==> src/rtl/gmii_tx_scheduler_pkg.sv <==
`default_nettype none
// ============================================================================
// Module   : gmii_tx_scheduler_pkg
// Purpose  : Shared encodings for the GMII transmit scheduler: PCS xmit
//            state codes, frame delimiter bytes, counter width and the
//            scheduler state enumeration.
// Ports    : none (package)
// Revision : 1.0 - initial release
// ============================================================================
package gmii_tx_scheduler_pkg;

  // PCS xmit state encodings (one-hot as presented by the PCS)
  localparam logic [2:0] XMIT_CONFIGURATION = 3'b001;
  localparam logic [2:0] XMIT_IDLE          = 3'b010;
  localparam logic [2:0] XMIT_DATA          = 3'b100;

  // Frame delimiter bytes
  localparam logic [7:0] PREAMBLE_BYTE = 8'h55;
  localparam logic [7:0] SFD_BYTE      = 8'hD5;

  // Shared counter width (preamble, payload byte and gap counting)
  localparam int CNT_W = 11;

  typedef enum logic [2:0] {
    ST_IDLE     = 3'd0,
    ST_PREAMBLE = 3'd1,
    ST_SFD      = 3'd2,
    ST_PAYLOAD  = 3'd3,
    ST_IPG      = 3'd4
  } sched_state_e;

endpackage : gmii_tx_scheduler_pkg
`default_nettype wire

==> src/rtl/gmii_tx_scheduler_rr_arbiter2.sv <==
`default_nettype none
// ============================================================================
// Module   : gmii_tx_scheduler_rr_arbiter2
// Purpose  : Two-way round-robin arbiter. Grant is combinational from the
//            request vector and the priority pointer; the pointer moves to
//            the other requester whenever a grant is taken (update=1).
// Ports    : clk    in  1  clock
//            rst_n  in  1  asynchronous active-low reset (pointer -> req0)
//            req    in  2  request vector
//            update in  1  grant is being accepted this cycle
//            gnt    out 2  one-hot grant (zero when no request)
// Revision : 1.0 - initial release
// ============================================================================
module gmii_tx_scheduler_rr_arbiter2 (
  input  logic       clk,
  input  logic       rst_n,
  input  logic [1:0] req,
  input  logic       update,
  output logic [1:0] gnt
);

  // ptr_q = 0 favours req[0], 1 favours req[1]
  logic ptr_q;
  logic ptr_d;

  always_comb begin
    gnt = req;
    if (req == 2'b11) begin
      gnt = ptr_q ? 2'b10 : 2'b01;
    end
  end

  // After granting requester 0 the pointer favours 1, and vice versa.
  always_comb begin
    ptr_d = ptr_q;
    if (update && (gnt != 2'b00)) begin
      ptr_d = gnt[0];
    end
  end

  always_ff @(posedge clk or negedge rst_n) begin
    if (!rst_n) begin
      ptr_q <= 1'b0;
    end else begin
      ptr_q <= ptr_d;
    end
  end

endmodule : gmii_tx_scheduler_rr_arbiter2
`default_nettype wire

==> src/rtl/gmii_tx_scheduler.sv <==
`default_nettype none
// ============================================================================
// Module   : gmii_tx_scheduler
// Purpose  : Two-requester GMII transmit scheduler. Round-robin selects a
//            frame source, frames it as preamble + SFD + payload, enforces
//            the inter-packet gap and only starts frames while the PCS is in
//            xmit=DATA.
// Ports    : GTX_CLK          in   1  transmit clock (rising edge)
//            mr_main_reset_n  in   1  asynchronous active-low reset
//            xmit             in   3  PCS xmit state (CONFIG/IDLE/DATA)
//            req0/req1        in   1  requester has a frame pending
//            data0/data1      in   8  payload byte from requester
//            valid0/valid1    in   1  data_x valid
//            last0/last1      in   1  data_x is final payload byte
//            rd0/rd1          out  1  byte consumed this cycle (comb)
//            gnt              out  2  one-hot grant (registered)
//            TXD              out  8  GMII transmit data (registered)
//            TX_EN            out  1  GMII transmit enable (registered)
//            TX_ER            out  1  GMII transmit error (registered)
//            busy             out  1  scheduler not idle
// Revision : 1.0 - initial release
// ============================================================================
module gmii_tx_scheduler
  import gmii_tx_scheduler_pkg::*;
#(
  parameter int PREAMBLE_LEN = 7,
  parameter int IPG_LEN      = 12,
  parameter int MAX_LEN      = 1518
) (
  input  logic       GTX_CLK,
  input  logic       mr_main_reset_n,
  input  logic [2:0] xmit,
  input  logic       req0,
  input  logic       req1,
  input  logic [7:0] data0,
  input  logic [7:0] data1,
  input  logic       valid0,
  input  logic       valid1,
  input  logic       last0,
  input  logic       last1,
  output logic       rd0,
  output logic       rd1,
  output logic [1:0] gnt,
  output logic [7:0] TXD,
  output logic       TX_EN,
  output logic       TX_ER,
  output logic       busy
);

  localparam logic [CNT_W-1:0] PRE_LAST = CNT_W'(PREAMBLE_LEN - 1);
  // The IDLE cycle that follows IPG also drives TX_EN=0 and is the cycle on
  // which the next grant can be taken, so the IPG state itself lasts one
  // cycle less than the gap that appears on the wire.
  localparam logic [CNT_W-1:0] IPG_LAST = CNT_W'(IPG_LEN - 2);
  localparam logic [CNT_W-1:0] MAX_CNT  = CNT_W'(MAX_LEN);

  sched_state_e     state_q, state_d;
  logic [CNT_W-1:0] cnt_q,   cnt_d;
  logic [1:0]       gnt_q,   gnt_d;
  logic [7:0]       txd_q,   txd_d;
  logic             tx_en_q, tx_en_d;
  logic             tx_er_q, tx_er_d;

  logic [1:0] arb_gnt;
  logic       start;
  logic       sel_valid;
  logic       sel_last;
  logic [7:0] sel_data;
  logic       at_max;
  logic       take;

  // A frame may only begin from IDLE while the PCS is in DATA.
  assign start = (state_q == ST_IDLE) && (xmit == XMIT_DATA) && (req0 || req1);

  gmii_tx_scheduler_rr_arbiter2 u_arb (
    .clk    (GTX_CLK),
    .rst_n  (mr_main_reset_n),
    .req    ({req1, req0}),
    .update (start),
    .gnt    (arb_gnt)
  );

  // gnt_q is one-hot during a frame, so a single bit selects the source.
  assign sel_valid = gnt_q[1] ? valid1 : valid0;
  assign sel_last  = gnt_q[1] ? last1  : last0;
  assign sel_data  = gnt_q[1] ? data1  : data0;

  // Once MAX_LEN bytes have gone out the next byte is refused, not consumed.
  assign at_max = (cnt_q == MAX_CNT);
  assign take   = (state_q == ST_PAYLOAD) && !at_max && sel_valid;

  assign rd0  = take & gnt_q[0];
  assign rd1  = take & gnt_q[1];
  assign busy = (state_q != ST_IDLE);

  assign gnt   = gnt_q;
  assign TXD   = txd_q;
  assign TX_EN = tx_en_q;
  assign TX_ER = tx_er_q;

  // Next-state and output logic. The GMII outputs are a function of the
  // current state, so they appear on the wire one cycle behind the state.
  always_comb begin
    state_d = state_q;
    cnt_d   = cnt_q;
    gnt_d   = gnt_q;
    txd_d   = 8'h00;
    tx_en_d = 1'b0;
    tx_er_d = 1'b0;

    unique case (state_q)
      ST_IDLE: begin
        cnt_d = '0;
        if (start) begin
          state_d = ST_PREAMBLE;
          gnt_d   = arb_gnt;
        end
      end

      ST_PREAMBLE: begin
        tx_en_d = 1'b1;
        txd_d   = PREAMBLE_BYTE;
        if (cnt_q == PRE_LAST) begin
          state_d = ST_SFD;
          cnt_d   = '0;
        end else begin
          cnt_d = cnt_q + 1'b1;
        end
      end

      ST_SFD: begin
        tx_en_d = 1'b1;
        txd_d   = SFD_BYTE;
        state_d = ST_PAYLOAD;
        cnt_d   = '0;
      end

      ST_PAYLOAD: begin
        tx_en_d = 1'b1;
        if (take) begin
          txd_d = sel_data;
          cnt_d = cnt_q + 1'b1;
          if (sel_last) begin
            state_d = ST_IPG;
            gnt_d   = 2'b00;
            cnt_d   = '0;
          end
        end else begin
          // Underrun or over-length frame: flag one error cycle and abort.
          tx_er_d = 1'b1;
          state_d = ST_IPG;
          gnt_d   = 2'b00;
          cnt_d   = '0;
        end
      end

      ST_IPG: begin
        if (cnt_q == IPG_LAST) begin
          state_d = ST_IDLE;
          cnt_d   = '0;
        end else begin
          cnt_d = cnt_q + 1'b1;
        end
      end

      default: begin
        state_d = ST_IDLE;
        cnt_d   = '0;
        gnt_d   = 2'b00;
      end
    endcase
  end

  always_ff @(posedge GTX_CLK or negedge mr_main_reset_n) begin
    if (!mr_main_reset_n) begin
      state_q <= ST_IDLE;
      cnt_q   <= '0;
      gnt_q   <= 2'b00;
      txd_q   <= 8'h00;
      tx_en_q <= 1'b0;
      tx_er_q <= 1'b0;
    end else begin
      state_q <= state_d;
      cnt_q   <= cnt_d;
      gnt_q   <= gnt_d;
      txd_q   <= txd_d;
      tx_en_q <= tx_en_d;
      tx_er_q <= tx_er_d;
    end
  end

endmodule : gmii_tx_scheduler
`default_nettype wire
==> config.mk <==
export PLATFORM = ihp-sg13g2
export DESIGN_NAME = gmii_tx_scheduler
export DESIGN_NICKNAME = d
export VERILOG_FILES = /design/src/rtl/gmii_tx_scheduler_pkg.sv /design/src/rtl/gmii_tx_scheduler_rr_arbiter2.sv /design/src/rtl/gmii_tx_scheduler.sv
export SDC_FILE = /design/constraint.sdc
export NUM_CORES = 1
export LEC_CHECK = 0
export ABC_AREA = 1
export BUFFER_PORTS_ARGS = -buffer_cell sg13g2_buf_2
export CAP_MARGIN = 40
export CORE_AREA = 18 18 86 89
export CTS_BUF_LIST = sg13g2_buf_2
export DETAILED_ROUTE_END_ITERATION = 10
export DIE_AREA = 0 0 104 107
export PLACE_DENSITY = 0.95
export SYNTH_ARGS = -nofsm -noshare
export SYNTH_HDL_FRONTEND = slang
export SYNTH_SLANG_ARGS = --single-unit
==> constraint.sdc <==
create_clock -name GTX_CLK -period 2.1 [get_ports GTX_CLK]
set_input_delay 0.105 -clock GTX_CLK [delete_from_list [all_inputs] [get_ports GTX_CLK]]
set_output_delay 0.105 -clock GTX_CLK [all_outputs]
set_load 0.03 [all_outputs]
# Yosys cells after proc, flatten, opt, wreduce, memory -nomap -nowiden
# Cells that the tools add are included.
[word_totals] elab_cells=63 ff_bits=27 input_bits=27 output_inout_bits=15
[classes] reduce_logical=14 bitwise_logic=3 n_eq_ne=13 n_addsub=1 mux=25
[ops] cell="11-bit 2-to-1 mux" n=4
[ops] cell="11-bit one-hot mux with 3 select lines" n=1
[ops] cell="8-bit one-hot mux with 3 select lines" n=1
[ops] cell="8-bit 2-to-1 mux" n=2
[ops] cell="3-bit 2-to-1 mux" n=5
[ops] cell="3-bit one-hot mux with 5 select lines" n=1
[ops] cell="11-bit by 1-bit adder with 11-bit output (second input constant)" n=1
[ops] cell="11-bit == test (second input constant)" n=1
[ops] cell="11-bit by 3-bit == test with 1-bit output (second input constant)" n=1
[ops] cell="11-bit by 4-bit == test with 1-bit output (second input constant)" n=1
[ops] cell="2-bit 2-to-1 mux" n=5
[ops] cell="3-bit by 2-bit == test with 1-bit output (second input constant)" n=2
[ops] cell="3-bit == test (second input constant)" n=2
[ops] cell="2-bit one-hot mux with 3 select lines" n=1
[ops] cell="3-bit OR reduction" n=2
[ops] cell="1-bit logical AND" n=5
[ops] cell="1-bit 2-to-1 mux" n=5
[ops] cell="2-bit inequality test (second input constant)" n=2
[ops] cell="4-bit AND reduction" n=1
[ops] cell="3-bit by 1-bit == test with 1-bit output (second input constant)" n=1
[ops] cell="3-bit logical NOT" n=1
[ops] cell="3-bit inequality test (second input constant)" n=1
[ops] cell="3-bit AND reduction" n=1
[ops] cell="3-bit nonzero test" n=1
[ops] cell="other kinds (7)" n=8

# Depth between registers and ports, before layout
# Gate-level depths: netlist of run 1.
[logic_depth] depth_word=6 depth_mapped=10

# By module
# From an unflattened synthesis of run 1, not the netlist that was laid out.
[unflattened] hier_cells=177 area_unflattened_um2=2659.9
[modules_own_cells] mod="gmii_tx_scheduler" cells_each=167 instances=1 seq_area_each_um2=1273.7 area_each_um2=2536.5
[modules_own_cells] mod="gmii_tx_scheduler_rr_arbiter2" cells_each=10 instances=1 seq_area_each_um2=49.0 area_each_um2=123.4

# Worst setup path after synthesis of run 1
# OpenSTA, ideal clock, no wires.
[synth_timing] kind="register -> register" from="reg gnt_q[1], in the netlist gnt[1]" to="reg cnt_q[10]" stages_incl_launch_ff=9 setup_slack_ps=1016 period_less_slack_ps=1084 path_buffers=0 arrival_ps=966 cell_sequence="dfrbpq_1 nand2_1 o21ai_1 nand4_1 nand2_2 nor2_2 inv_2 nand2_2 nor2_2"
[synth_via] elab_chain_cells=4 word_cells_on_any_way=6
[synth_lines] item="from (decl)" line_no="gmii_tx_scheduler.sv:59" rtl="logic [1:0] gnt_q, gnt_d;"
[synth_lines] item="from (signal assigned)" line_no="gmii_tx_scheduler.sv:185" rtl="gnt_q <= gnt_d;"
[synth_lines] item="1-bit 2-to-1 mux, on equally long branches" line_no="gmii_tx_scheduler.sv:85, gmii_tx_scheduler.sv:84"
[synth_lines] item="11-bit 2-to-1 mux / 1-bit logical AND (equally long branches)" line_no="gmii_tx_scheduler.sv:143, gmii_tx_scheduler.sv:90"
[synth_lines] item="11-bit 2-to-1 mux *" line_no="gmii_tx_scheduler.sv:140" rtl="if (take) begin"
[synth_lines] item="11-bit one-hot mux with 3 select lines *" line_no="gmii_tx_scheduler.sv:111" rtl="unique case (state_q)"
[synth_lines] item="named net cnt_d[10]" line_no="gmii_tx_scheduler.sv:58" rtl="logic [CNT_W-1:0] cnt_q, cnt_d;"
[synth_lines] item="to (signal assigned)" line_no="gmii_tx_scheduler.sv:184" rtl="cnt_q <= cnt_d;"
[synth_lines] item="to (decl)" line_no="gmii_tx_scheduler.sv:58"
# The timed path passes the listed nets; every way through them passes the cells marked *.
# A chain may end at the register's enable or synchronous reset.

# Worst setup path in the final report of run 1
[layout_timing] from="reg gnt_q[1], in the netlist gnt[1]" to="out rd0"
[layout_via] elab_chain_cells=3
[layout_lines] item="1-bit 2-to-1 mux" line_no="gmii_tx_scheduler.sv:84" rtl="assign sel_valid = gnt_q[1] ? valid1 : valid0;"
[layout_lines] item="1-bit logical AND" line_no="gmii_tx_scheduler.sv:90" rtl="assign take = (state_q == ST_PAYLOAD) && !at_max && sel_valid;"
[layout_lines] item="1-bit bitwise AND" line_no="gmii_tx_scheduler.sv:92" rtl="assign rd0 = take & gnt_q[0];"
[layout_lines] item="to (decl)" line_no="gmii_tx_scheduler.sv:41" rtl="output logic rd0,"
# No other way between the ends.

==> results of run 1 <==
[per-stage QoR]
stage | util (%) | instances
6_report | 65.68 | 223
5_1_grt | 65.68 | 223
4_1_cts | 65.68 | 223
3_5_place_dp | 64.58 | 217
3_3_place_gp | 64.58 | 217
2_1_floorplan | - | 171
[sequential cells by signal (all words and copies together) (netlist names)]
name	flops
cnt_q	11
TXD	8
state_q	3
gnt	2
TX_EN	1
TX_ER	1
u_arb.ptr_q	1
[routing by layer]
| layer | routed length [um] | global-route usage [%] |
|---|---|---|
| Metal4 | 118 | 0 |
| Metal5 | 0 | 0 |
| Metal2 | 2844 | 17.71 |
| Metal3 | 1771 | 7.944 |
[cells by family (layout without fill, tap and decap cells)]
group | count (synthesis) | in the layout | synth area share [%]
muxes | 4 | 4 | 2.829
AOI/OAI and AO/OA | 18 | 18 | 7.072
buffers and inverters | 27 | 79 | 6.294
DFF | 27 | 27 | 51.56
and+or+nand+nor | 95 | 95 | 32.25
[worst paths after layout]
check	from	cells past startpoint	end	slack [ns]
max	gnt[1]	7	rd0	0.65
min	data0[3]	3	TXD[3]	0.07
max reg2reg	gnt[1]	9	cnt_q[10]	0.82
min reg2reg	cnt_q[0]	1	cnt_q[0]	0.30
max in group asynchronous	mr_main_reset_n	3	TXD[0]	1.60
min in group asynchronous	mr_main_reset_n	1	state_q[0]	0.09
[worst reg2reg max path: cells and delay by family (launching register included)]
| kind | cells | stage delay [ns] |
|---|---|---|
| simple gates | 6 | 0.69 |
| flops | 1 | 0.23 |
| buf+inv | 2 | 0.18 |
| compound gates | 1 | 0.07 |
[final cells by class]
| type | instances | share of cell area, % |
|---|---|---|
| flip-flops and latches | 27 | 43.73 |
| inverters | 26 | 5.099 |
| multi-input cells | 117 | 35.75 |
| clock inverters | 1 | 0.1800 |
| repair buffers | 47 | 13.74 |
| clock buffers | 5 | 1.500 |
[cells in the final DEF (no fill, tap or decap)]
master,count
nand2_2,4
nand3b_1,1
nand4_1,2
inv_4,2
buf_1,6
a21o_1,5
nor3_2,5
nor2_2,3
inv_2,1
nand2b_1,3
nor4_1,2
buf_2,46
nand3_1,4
nor3_1,12
nor2b_1,6
a21oi_1,7
nor2_1,25
dfrbpq_1,27
mux2_1,4
inv_1,24
o21ai_1,6
nand2_1,27
and2_1,1
[power breakdown]
part           internal [mW]  switching [mW]  total [mW]
Combinational          0.216           0.348       0.564
Clock                 0.0495           0.103       0.153
Sequential             0.873          0.0480       0.921
Total                   1.14           0.499        1.64
==> results.md, run 1 <==
- Place WS: 0.8779 ns
- Rows: 18
- Pwr Total: between 1.5 and 2 mW
- Sequential-to-total area share from yosys stat: 51.56%
- P_leak: 113.7 nW
- Delay-heaviest family, CP: simple AND/OR/NAND/NOR gates
- Quantity of gates resized following cts: 0
- Routability cong.: 0.5000
- Core area: 4605 sq um
- # diodes: 0
- Final setup viols: 0
- Crit-path cells: buf_1 -> nand2_1 -> o21ai_1 -> nor2b_1 -> inv_1 -> nor2b_1 -> buf_2
- Post-DP HPWL: roughly 3900 um
- Die Y: between 100 and 150 um
- Cell area after placement: approximately 3000 sq um
- Status: finished clean
- Die W: approximately 100 um
- Setup CP Type: flop to primary output
- Post-synthesis cell area: between 2000 and 3000 sq um
- Setup Buffers After CTS: 0
- Req. time, crit path: 2.00 ns
- Pin count of the biggest net entering global routing: 9
- Total grt overflow: 0
- Slew @ Worst Pin: 0.3075 ns
- Initial drt markers: 45
- Unique masters post-synth: 22
- Clk_skew: roughly 0.014 ns
- Top-area cell type share of the netlist area: 51.56%
- CTS tree: done
- Final worst slack: ~0.65 ns
- Achievable frequency: slightly below 700 MHz
- Post-CTS Hold Buffers: 0
- Final hold vios: 0
- Synth Net Count: between 150 and 200
- First-pass GRT wire length: between 7000 and 8000 um
- FILL cells: roughly 240
- Clock transition at path regs: 0.08 ns
- Drt pass-1 iters: 4
- Syn avg cell area: between 15 and 20 sq um
- Worst Setup End Kind: primary output
- Peak supply drop: roughly 6700 uV
- Final Cycle Share: between 60 and 70%
- Area of the die: 11130 sq um
- Largest area contributor in the netlist: dfrbpq_1
- # Taps: 0
- Min Tclk post-route: 1.454 ns
- Fin. max-slew vios: 0
- Multi-input gate area: about 1100 sq um
- Synth-to-Final Area Change: 17.89%
- CTS H-tree lvls: 2
- WL per Instance: between 20 and 25 um
- Share of cells above drive strength 1: around 27%
- Nets: between 200 and 300
- FF+latch area: roughly 1300 sq um
- Starting density of the core: 55.71%
- Critical path's slowest cell: nor2b_1
- Unrepaired setup endpoints after global routing: no
- Slew margin rel.: between 80 and 90%
- Via/cell ratio: between 5 and 6
- CP startpoint kind: flop
- Max-fanout violation count: 0
- Ports: 42
- Vias in the first global route: 1176
- WHS: between 0.07 and 0.08 ns
- Mapped Cells: 171
- Post-route antenna net violation count: 0
- Maximum fanout along the worst path: 6
- Final Cell Area: just over 3000 sq um
- Initial antenna violation count: 0
- Ys Warns: 1
- Area contributors post-synth: dfrbpq_1, nand2_1, nor2_1
- Max Root-Sink Buffers: 2
- Cell mode on critical path: nor2b_1
- Via count: ~1.2k
- Gr usage total: around 6.0%
- Sum Neg Setup Slack: 0 ns
- Type of the worst min-delay path: input port to flop
- Crit path largest cell delay: ~0.24 ns
- CTS sink count: 27
- CTS Root Buffer Type: buf_2
- Final wirelength: ~4700 um
- Worst EP arrival: between 1 and 1.5 ns
- Top FF cell, synth: dfrbpq_1
- Residual DRC: 0
- CTS Buf Count: 5
- CP Buf/Inv Count: 3
- Clock Latency Late Sink: roughly 0.21 ns
- # port buffers: 41
- Top post-synthesis cells by count: dfrbpq_1, nand2_1, nor2_1
- Flops & latches, synth: 27
- Max_cap viols: 0
- PwrDens: between 500 and 600 nW/um^2
Power figures use the tool's default switching activity.
==> inputs of run 2 (changes only) <==
- ABC_AREA: 1 -> 0
- CORE_AREA: 18 18 86 89 -> 18 18 89 92
- DIE_AREA: 0 0 104 107 -> 0 0 107 110
- PLACE_DENSITY: 0.95 -> 0.92
- clock period: 2.1 -> 1.5 ns (I/O delays scaled with it)
==> results.md, run 2 <==
- Synth Net Count: around 180
- Clk_skew: between 0.01 and 0.015 ns
- Net Sw Power: between 0.6 and 0.7 mW
- Metal2 wire length: roughly 2500 um
- Rows: 19
- Drt pass-1 iters: 4
- Setup CP Type: flop to primary output
- Routability cong.: approximately 0.45
- Final Cell Area: 3028 sq um
- Core area: between 5000 and 6000 sq um
- Worst Setup End Kind: primary output
- Largest family of logic cells by synthesized area: simple AND/OR/NAND/NOR gates
- CP startpoint kind: flop
- Ports: 42
- Die W: roughly 110 um
- Part of the power in combinational logic: a little under a third
- CTS Root Buffer Type: buf_2
- Via count: 1211
- CTS tree: done
- Max Root-Sink Buffers: 2
- Switching Fraction: between 20% and 30%
- Quantity of gates resized following cts: 0
- Largest area contributor in the netlist: dfrbpq_1
- Post-synthesis cell area: between 2000 and 3000 sq um
- WL per Instance: 22.78 um
- Unrepaired setup endpoints after global routing: no
- Top-area cell type share of the netlist area: approximately 51%
- Metal4 WL post-DR: 91 um
- First-pass GRT wire length: 7603 um
- Flops & latches, synth: 27
- Area of the die: around 12000 sq um
- Achievable frequency: between 700 and 800 MHz
- Sequential-to-total area share from yosys stat: 50.52%
- Post-CTS Hold Buffers: 0
- XOR/XNOR share of the synthesized area: around 4.4%
- Mapped Cells: ~150
- Pin count of the biggest net entering global routing: 9
- Syn avg cell area: 17.00 sq um
- Clock Latency Late Sink: 0.21 ns
- Simple-gate area share of the yosys netlist: a little over a quarter
- Ys Warns: 1
- Commonest non-fill, non-tap cell in the layout: buf_2
- FILL cells: about 250
- Vias in the first global route: roughly 1.3k
- CTS sink count: 27
- Req. time, crit path: around 1.4 ns
- CTS Buf Count: 5
- Final wirelength: ~4700 um
- Initial antenna violation count: 0
- P_leak: between 100 and 150 nW
- Nets: roughly 230
- Final hold vios: 0
- Share of cells above drive strength 1: ~25%
- Max_cap viols: 0
- # Taps: 0
- Slew margin rel.: roughly nine tenths
- Clock transition at path regs: around 0.08 ns
- Most frequent cell after synthesis: dfrbpq_1
- Synth-to-Final Area Change: 15.66%
- # diodes: 0
- Pint: 1.543 mW
- Multiplexer area fraction after synthesis: roughly 3.5%
- Slew @ Worst Pin: between 0.2 and 0.3 ns
- Via/cell ratio: approximately 6
- Unique masters post-synth: 28
- Final Cycle Share: about nine tenths
- PwrDens: slightly above 700 nW/um^2
- Post-DP HPWL: between 3000 and 4000 um
- Gr usage total: 5.751%
- Peak supply drop: between 4000 and 5000 uV
- Top FF cell, synth: dfrbpq_1
- Max-fanout violation count: 0
- Max FFs per register: 11
- Maximum fanout along the worst path: 5
- Die Y: ~110 um
- Top post-synthesis cells by count: dfrbpq_1, nor2_1, a21oi_1
- Starting density of the core: between 50% and 60%
- Initial drt markers: between 40 and 50
- Total grt overflow: 0
- Type of the worst min-delay path: input port to flop
- Sum Neg Setup Slack: 0 ns
- Min Tclk post-route: 1.320 ns
- Metal3 routed wirelength: slightly above 2000 um
- Post-route antenna net violation count: 0
- Final setup viols: 0
- Residual DRC: 0
- Compound-Gate Fraction of Synth Area: 10.11%
- CTS H-tree lvls: 2
- Clock share of power: 9.9%
- Biggest register: cnt_q
- Status: finished clean
- # port buffers: 41
- Sequential cell fraction of total power: around three fifths
- Cell area after placement: ~3000 sq um
- Commonest non-fill, non-tap cells in the layout: buf_2, dfrbpq_1, nor2_1
- Setup Buffers After CTS: 0
- Area contributors post-synth: dfrbpq_1, nor2_1, a21oi_1
- Worst EP arrival: between 1 and 1.5 ns
- Fin. max-slew vios: 0
==> run 2: changes by cell type in the layout (fill, tap and decap cells not counted), sizes merged, moves of 5 or more <==
cell and change:
nand2 -22, inv -17, and2 +7, nor3 -11, xor2 +5
==> run 2: layout make-up <==
cell class,count,area [sq um],share of cell area (%)
sequential,27,1323,43.68
multi-input combinational,114,1168,38.59
timing repair buffer,50,437.3,14.44
inverter,9,48.99,1.618
clock buffer,5,45.36,1.498
clock inverter,1,5.443,0.1797
==> run 2: stage by stage <==
step	total power, mW	util, %	setup slack [ns]	std cells	hold WS, ns
finish	2.152	59.76	0.1800	206	0.06184
global route	2.275	59.76	0.06972	206	0.04068
CTS	2.165	59.76	0.1717	206	0.05952
detailed placement	1.962	58.75	0.3383	200	0.2816
global placement	1.948	58.75	0.4170	200	0.2729
floorplan	1.786	-	0.5007	154	0.1720
==> run 2: per-layer routing <==
layer | vias to the layer above | global-route usage [%] | share of wire, %
Metal3 | 18 | 8.963 | 44
Metal5 | - | 0 | 0
Metal4 | 0 | 0 | 1.9
Metal1 | 654 | - | -
Metal2 | 539 | 14.55 | 54
==> run 2: worst max-delay path, cell delays in order (launching register included) <==
cell and delay (ns):
dfrbpq_1 0.24, nand3b_1 0.23, inv_1 0.09, nand3b_1 0.23
nor2_1 0.11, buf_2 0.14
==> run 2: path summary, 6_finish.rpt <==
check,slack (ns),startpoint,end,cells after the start
worst max-delay path,0.18,state_q[0],rd0,5
worst min-delay path,0.06,data0[3],TXD[3],3
worst max register to register,0.33,cnt_q[5],cnt_q[6],5
worst min register to register,0.33,u_arb.ptr_q,u_arb.ptr_q,1
max in group asynchronous,1.14,mr_main_reset_n,TXD[1],2
min in group asynchronous,0.07,mr_main_reset_n,state_q[2],1
==> run 2: power by group through the flow <==
| stage | combinational (mW) | clock, mW | sequential [mW] |
|---|---|---|---|
| floorplan | 0.421 | 0 | 1.37 |
| global placement | 0.663 | 0 | 1.29 |
| detailed placement | 0.674 | 0 | 1.29 |
| CTS | 0.678 | 0.222 | 1.26 |
| global route | 0.747 | 0.251 | 1.28 |
| finish | 0.672 | 0.214 | 1.27 |
==> run 2: cell families (layout without fill, tap and decap cells) <==
kind of cell | after synthesis | after routing
simple gates | 75 | 75
compound gates | 26 | 26
mux | 5 | 5
buf+inv | 13 | 65
xor+xnor | 8 | 8
flops | 27 | 27
==> inputs of run 3 (changes only) <==
- BUFFER_PORTS_ARGS: -buffer_cell sg13g2_buf_2 -> not set
- CORE_AREA: 18 18 89 92 -> 18 18 84 87
- DIE_AREA: 0 0 107 110 -> 0 0 102 105
- DONT_BUFFER_PORTS: not set -> 1
- PLACE_DENSITY: 0.92 -> 0.91
==> results.md, run 3 (synthesis gave the netlist of run 2 again) <==
- Starting density of the core: roughly three fifths
- Cell depth of the worst hold path: 2
- Vias in the first global route: 1129
- Cell mode on critical path: nand3b_1
- Via/cell ratio: between 6 and 7
- Post-route antenna net violation count: 0
- Util after Layout: 60.91%
- Slew @ Worst Pin: between 0.2 and 0.3 ns
- Gr usage total: ~6.2%
- Commonest non-fill, non-tap cells in the layout: dfrbpq_1, nor2_1, inv_1, a21oi_1
- Ports: 42
- Critical Path Sink: rd0
- Drt pass-1 iters: 4
- Residual DRC: 0
- Rows: 18
- Commonest non-fill, non-tap cell in the layout: dfrbpq_1
- Worst Setup SP: state_q[0]
- Via count: roughly 1.1k
- Cell area after placement: between 2000 and 3000 sq um
- Initial drt markers: 74
- Routability cong.: 0.5694
- First-pass GRT wire length: 7286 um
- # port buffers: 0
- Area of the die: between 10000 and 15000 sq um
- Sum Neg Setup Slack: 0 ns
- Min Tclk post-route: between 1 and 1.5 ns
- FF+latch area: between 1000 and 1500 sq um
- Total grt overflow: 0
- Worst Setup End Kind: primary output
- Slew margin rel.: about 89%
- CP startpoint kind: flop
- Final wirelength: roughly 4600 um
- Maximum fanout along the worst path: 5
- P_leak: between 100 and 150 nW
- Die W: approximately 100 um
- Crit path largest cell delay: around 0.25 ns
- Multi-input gate area: approximately 1200 sq um
- CTS H-tree lvls: 2
- Pwr Total: approximately 2.1 mW
- WL per Instance: 27.20 um
- WP depth: 4
- Max-fanout violation count: 0
- Unrepaired setup endpoints after global routing: no
- Max FFs per register: 11
- Type of the worst min-delay path: input port to flop
- Max_cap viols: 0
- Req. time, crit path: roughly 1.4 ns
- Critical path's slowest cell: dfrbpq_1
- Core area: between 4000 and 5000 sq um
- R2R depth: 6
- Reg-to-reg slack, setup: roughly 0.29 ns
- CTS tree: done
- Final Cell Area: 2725 sq um
- # Taps: 0
- Setup CP Type: flop to primary output
- Achievable frequency: 773.0 MHz
- Status: finished clean
- Final Cycle Share: approximately 86%
- Worst EP arrival: roughly 1.2 ns
- Clock Latency Late Sink: roughly 0.20 ns
- CTS sink count: 27
- Synth-to-Final Area Change: 4.089%
- Delay-heaviest family, CP: simple AND/OR/NAND/NOR gates
- Peak supply drop: roughly 5000 uV
- Clock transition at path regs: ~0.080 ns
- CP Buf/Inv Count: 1
- Share of cells above drive strength 1: roughly 6.5%
- Fin. max-slew vios: 0
- Crit-path cells: nand3b_1 -> inv_1 -> nand3b_1 -> nor2_2
- CTS Buf Count: 5
- FILL cells: between 200 and 250
- PwrDens: ~760 nW/um^2
- Post-DP HPWL: roughly 3500 um
- Clk_skew: just under 0.009 ns
- Setup Buffers After CTS: 0
- Crit Reg-Reg Endpoint: cnt_q[5]
- Final setup viols: 0
- Final hold vios: 0
- Die Y: 105 um
- Pin count of the biggest net entering global routing: 28
- Initial antenna violation count: 0
- Biggest register: cnt_q
- R2R Path Start: cnt_q[0]
- Max Root-Sink Buffers: 2
- Nets: between 150 and 200
- CTS Root Buffer Type: buf_2
- # diodes: 0
[run 3: layout make-up]
type | instances | share of cell area (%)
clock buffer | 5 | 1.664
clock inverter | 1 | 0.1997
inverter | 9 | 1.798
multi-input combinational | 114 | 43.01
sequential | 27 | 48.54
timing repair buffer | 13 | 4.794
[run 3: how the worst min path moves through the flow]
stage,startpoint,endpoint,slack [ns]
after global routing,data1[5],TXD[5],0.01
after CTS,data0[7],TXD[7],0.02
after global placement,mr_main_reset_n,cnt_q[5],0.19
final,data0[7],TXD[7],0.02
after detailed placement,mr_main_reset_n,cnt_q[4],0.19
after floorplan,mr_main_reset_n,TXD[0],0.17
[run 3: power breakdown]
part / switching (mW) / total [mW] / internal [mW]
Sequential: 0.170 / 1.38 / 1.21
Combinational: 0.292 / 0.499 / 0.207
Clock: 0.135 / 0.204 / 0.0691
[run 3: repair_timing]
| action | CTS | global route |
|---|---|---|
| hold buffers | 4 | 0 |
| endpoints found under the hold margin | 30 | 0 |
| setup endpoints to repair | 0 | 1 |
| gates resized for setup | 0 | 1 |
[run 3: per-stage QoR]
step | worst slack [ns] | instances | hold slack [ns]
after floorplan | 0.5007 | 154 | 0.1720
after global placement | 0.3556 | 155 | 0.1850
after detailed placement | 0.3096 | 155 | 0.1867
after CTS | 0.1150 | 165 | 0.02173
after global routing | 0.06759 | 169 | 0.01179
final | 0.2064 | 169 | 0.02284
[run 3: layer usage]
| layer | global-route usage [%] | part of all wire (%) | wire length [um] |
|---|---|---|---|
| Metal2 | 17.42 | 56 | 2583 |
| Metal3 | 8.584 | 40 | 1845 |
| Metal5 | 0 | 0 | 0 |
| Metal4 | 0.1889 | 3.6 | 166 |
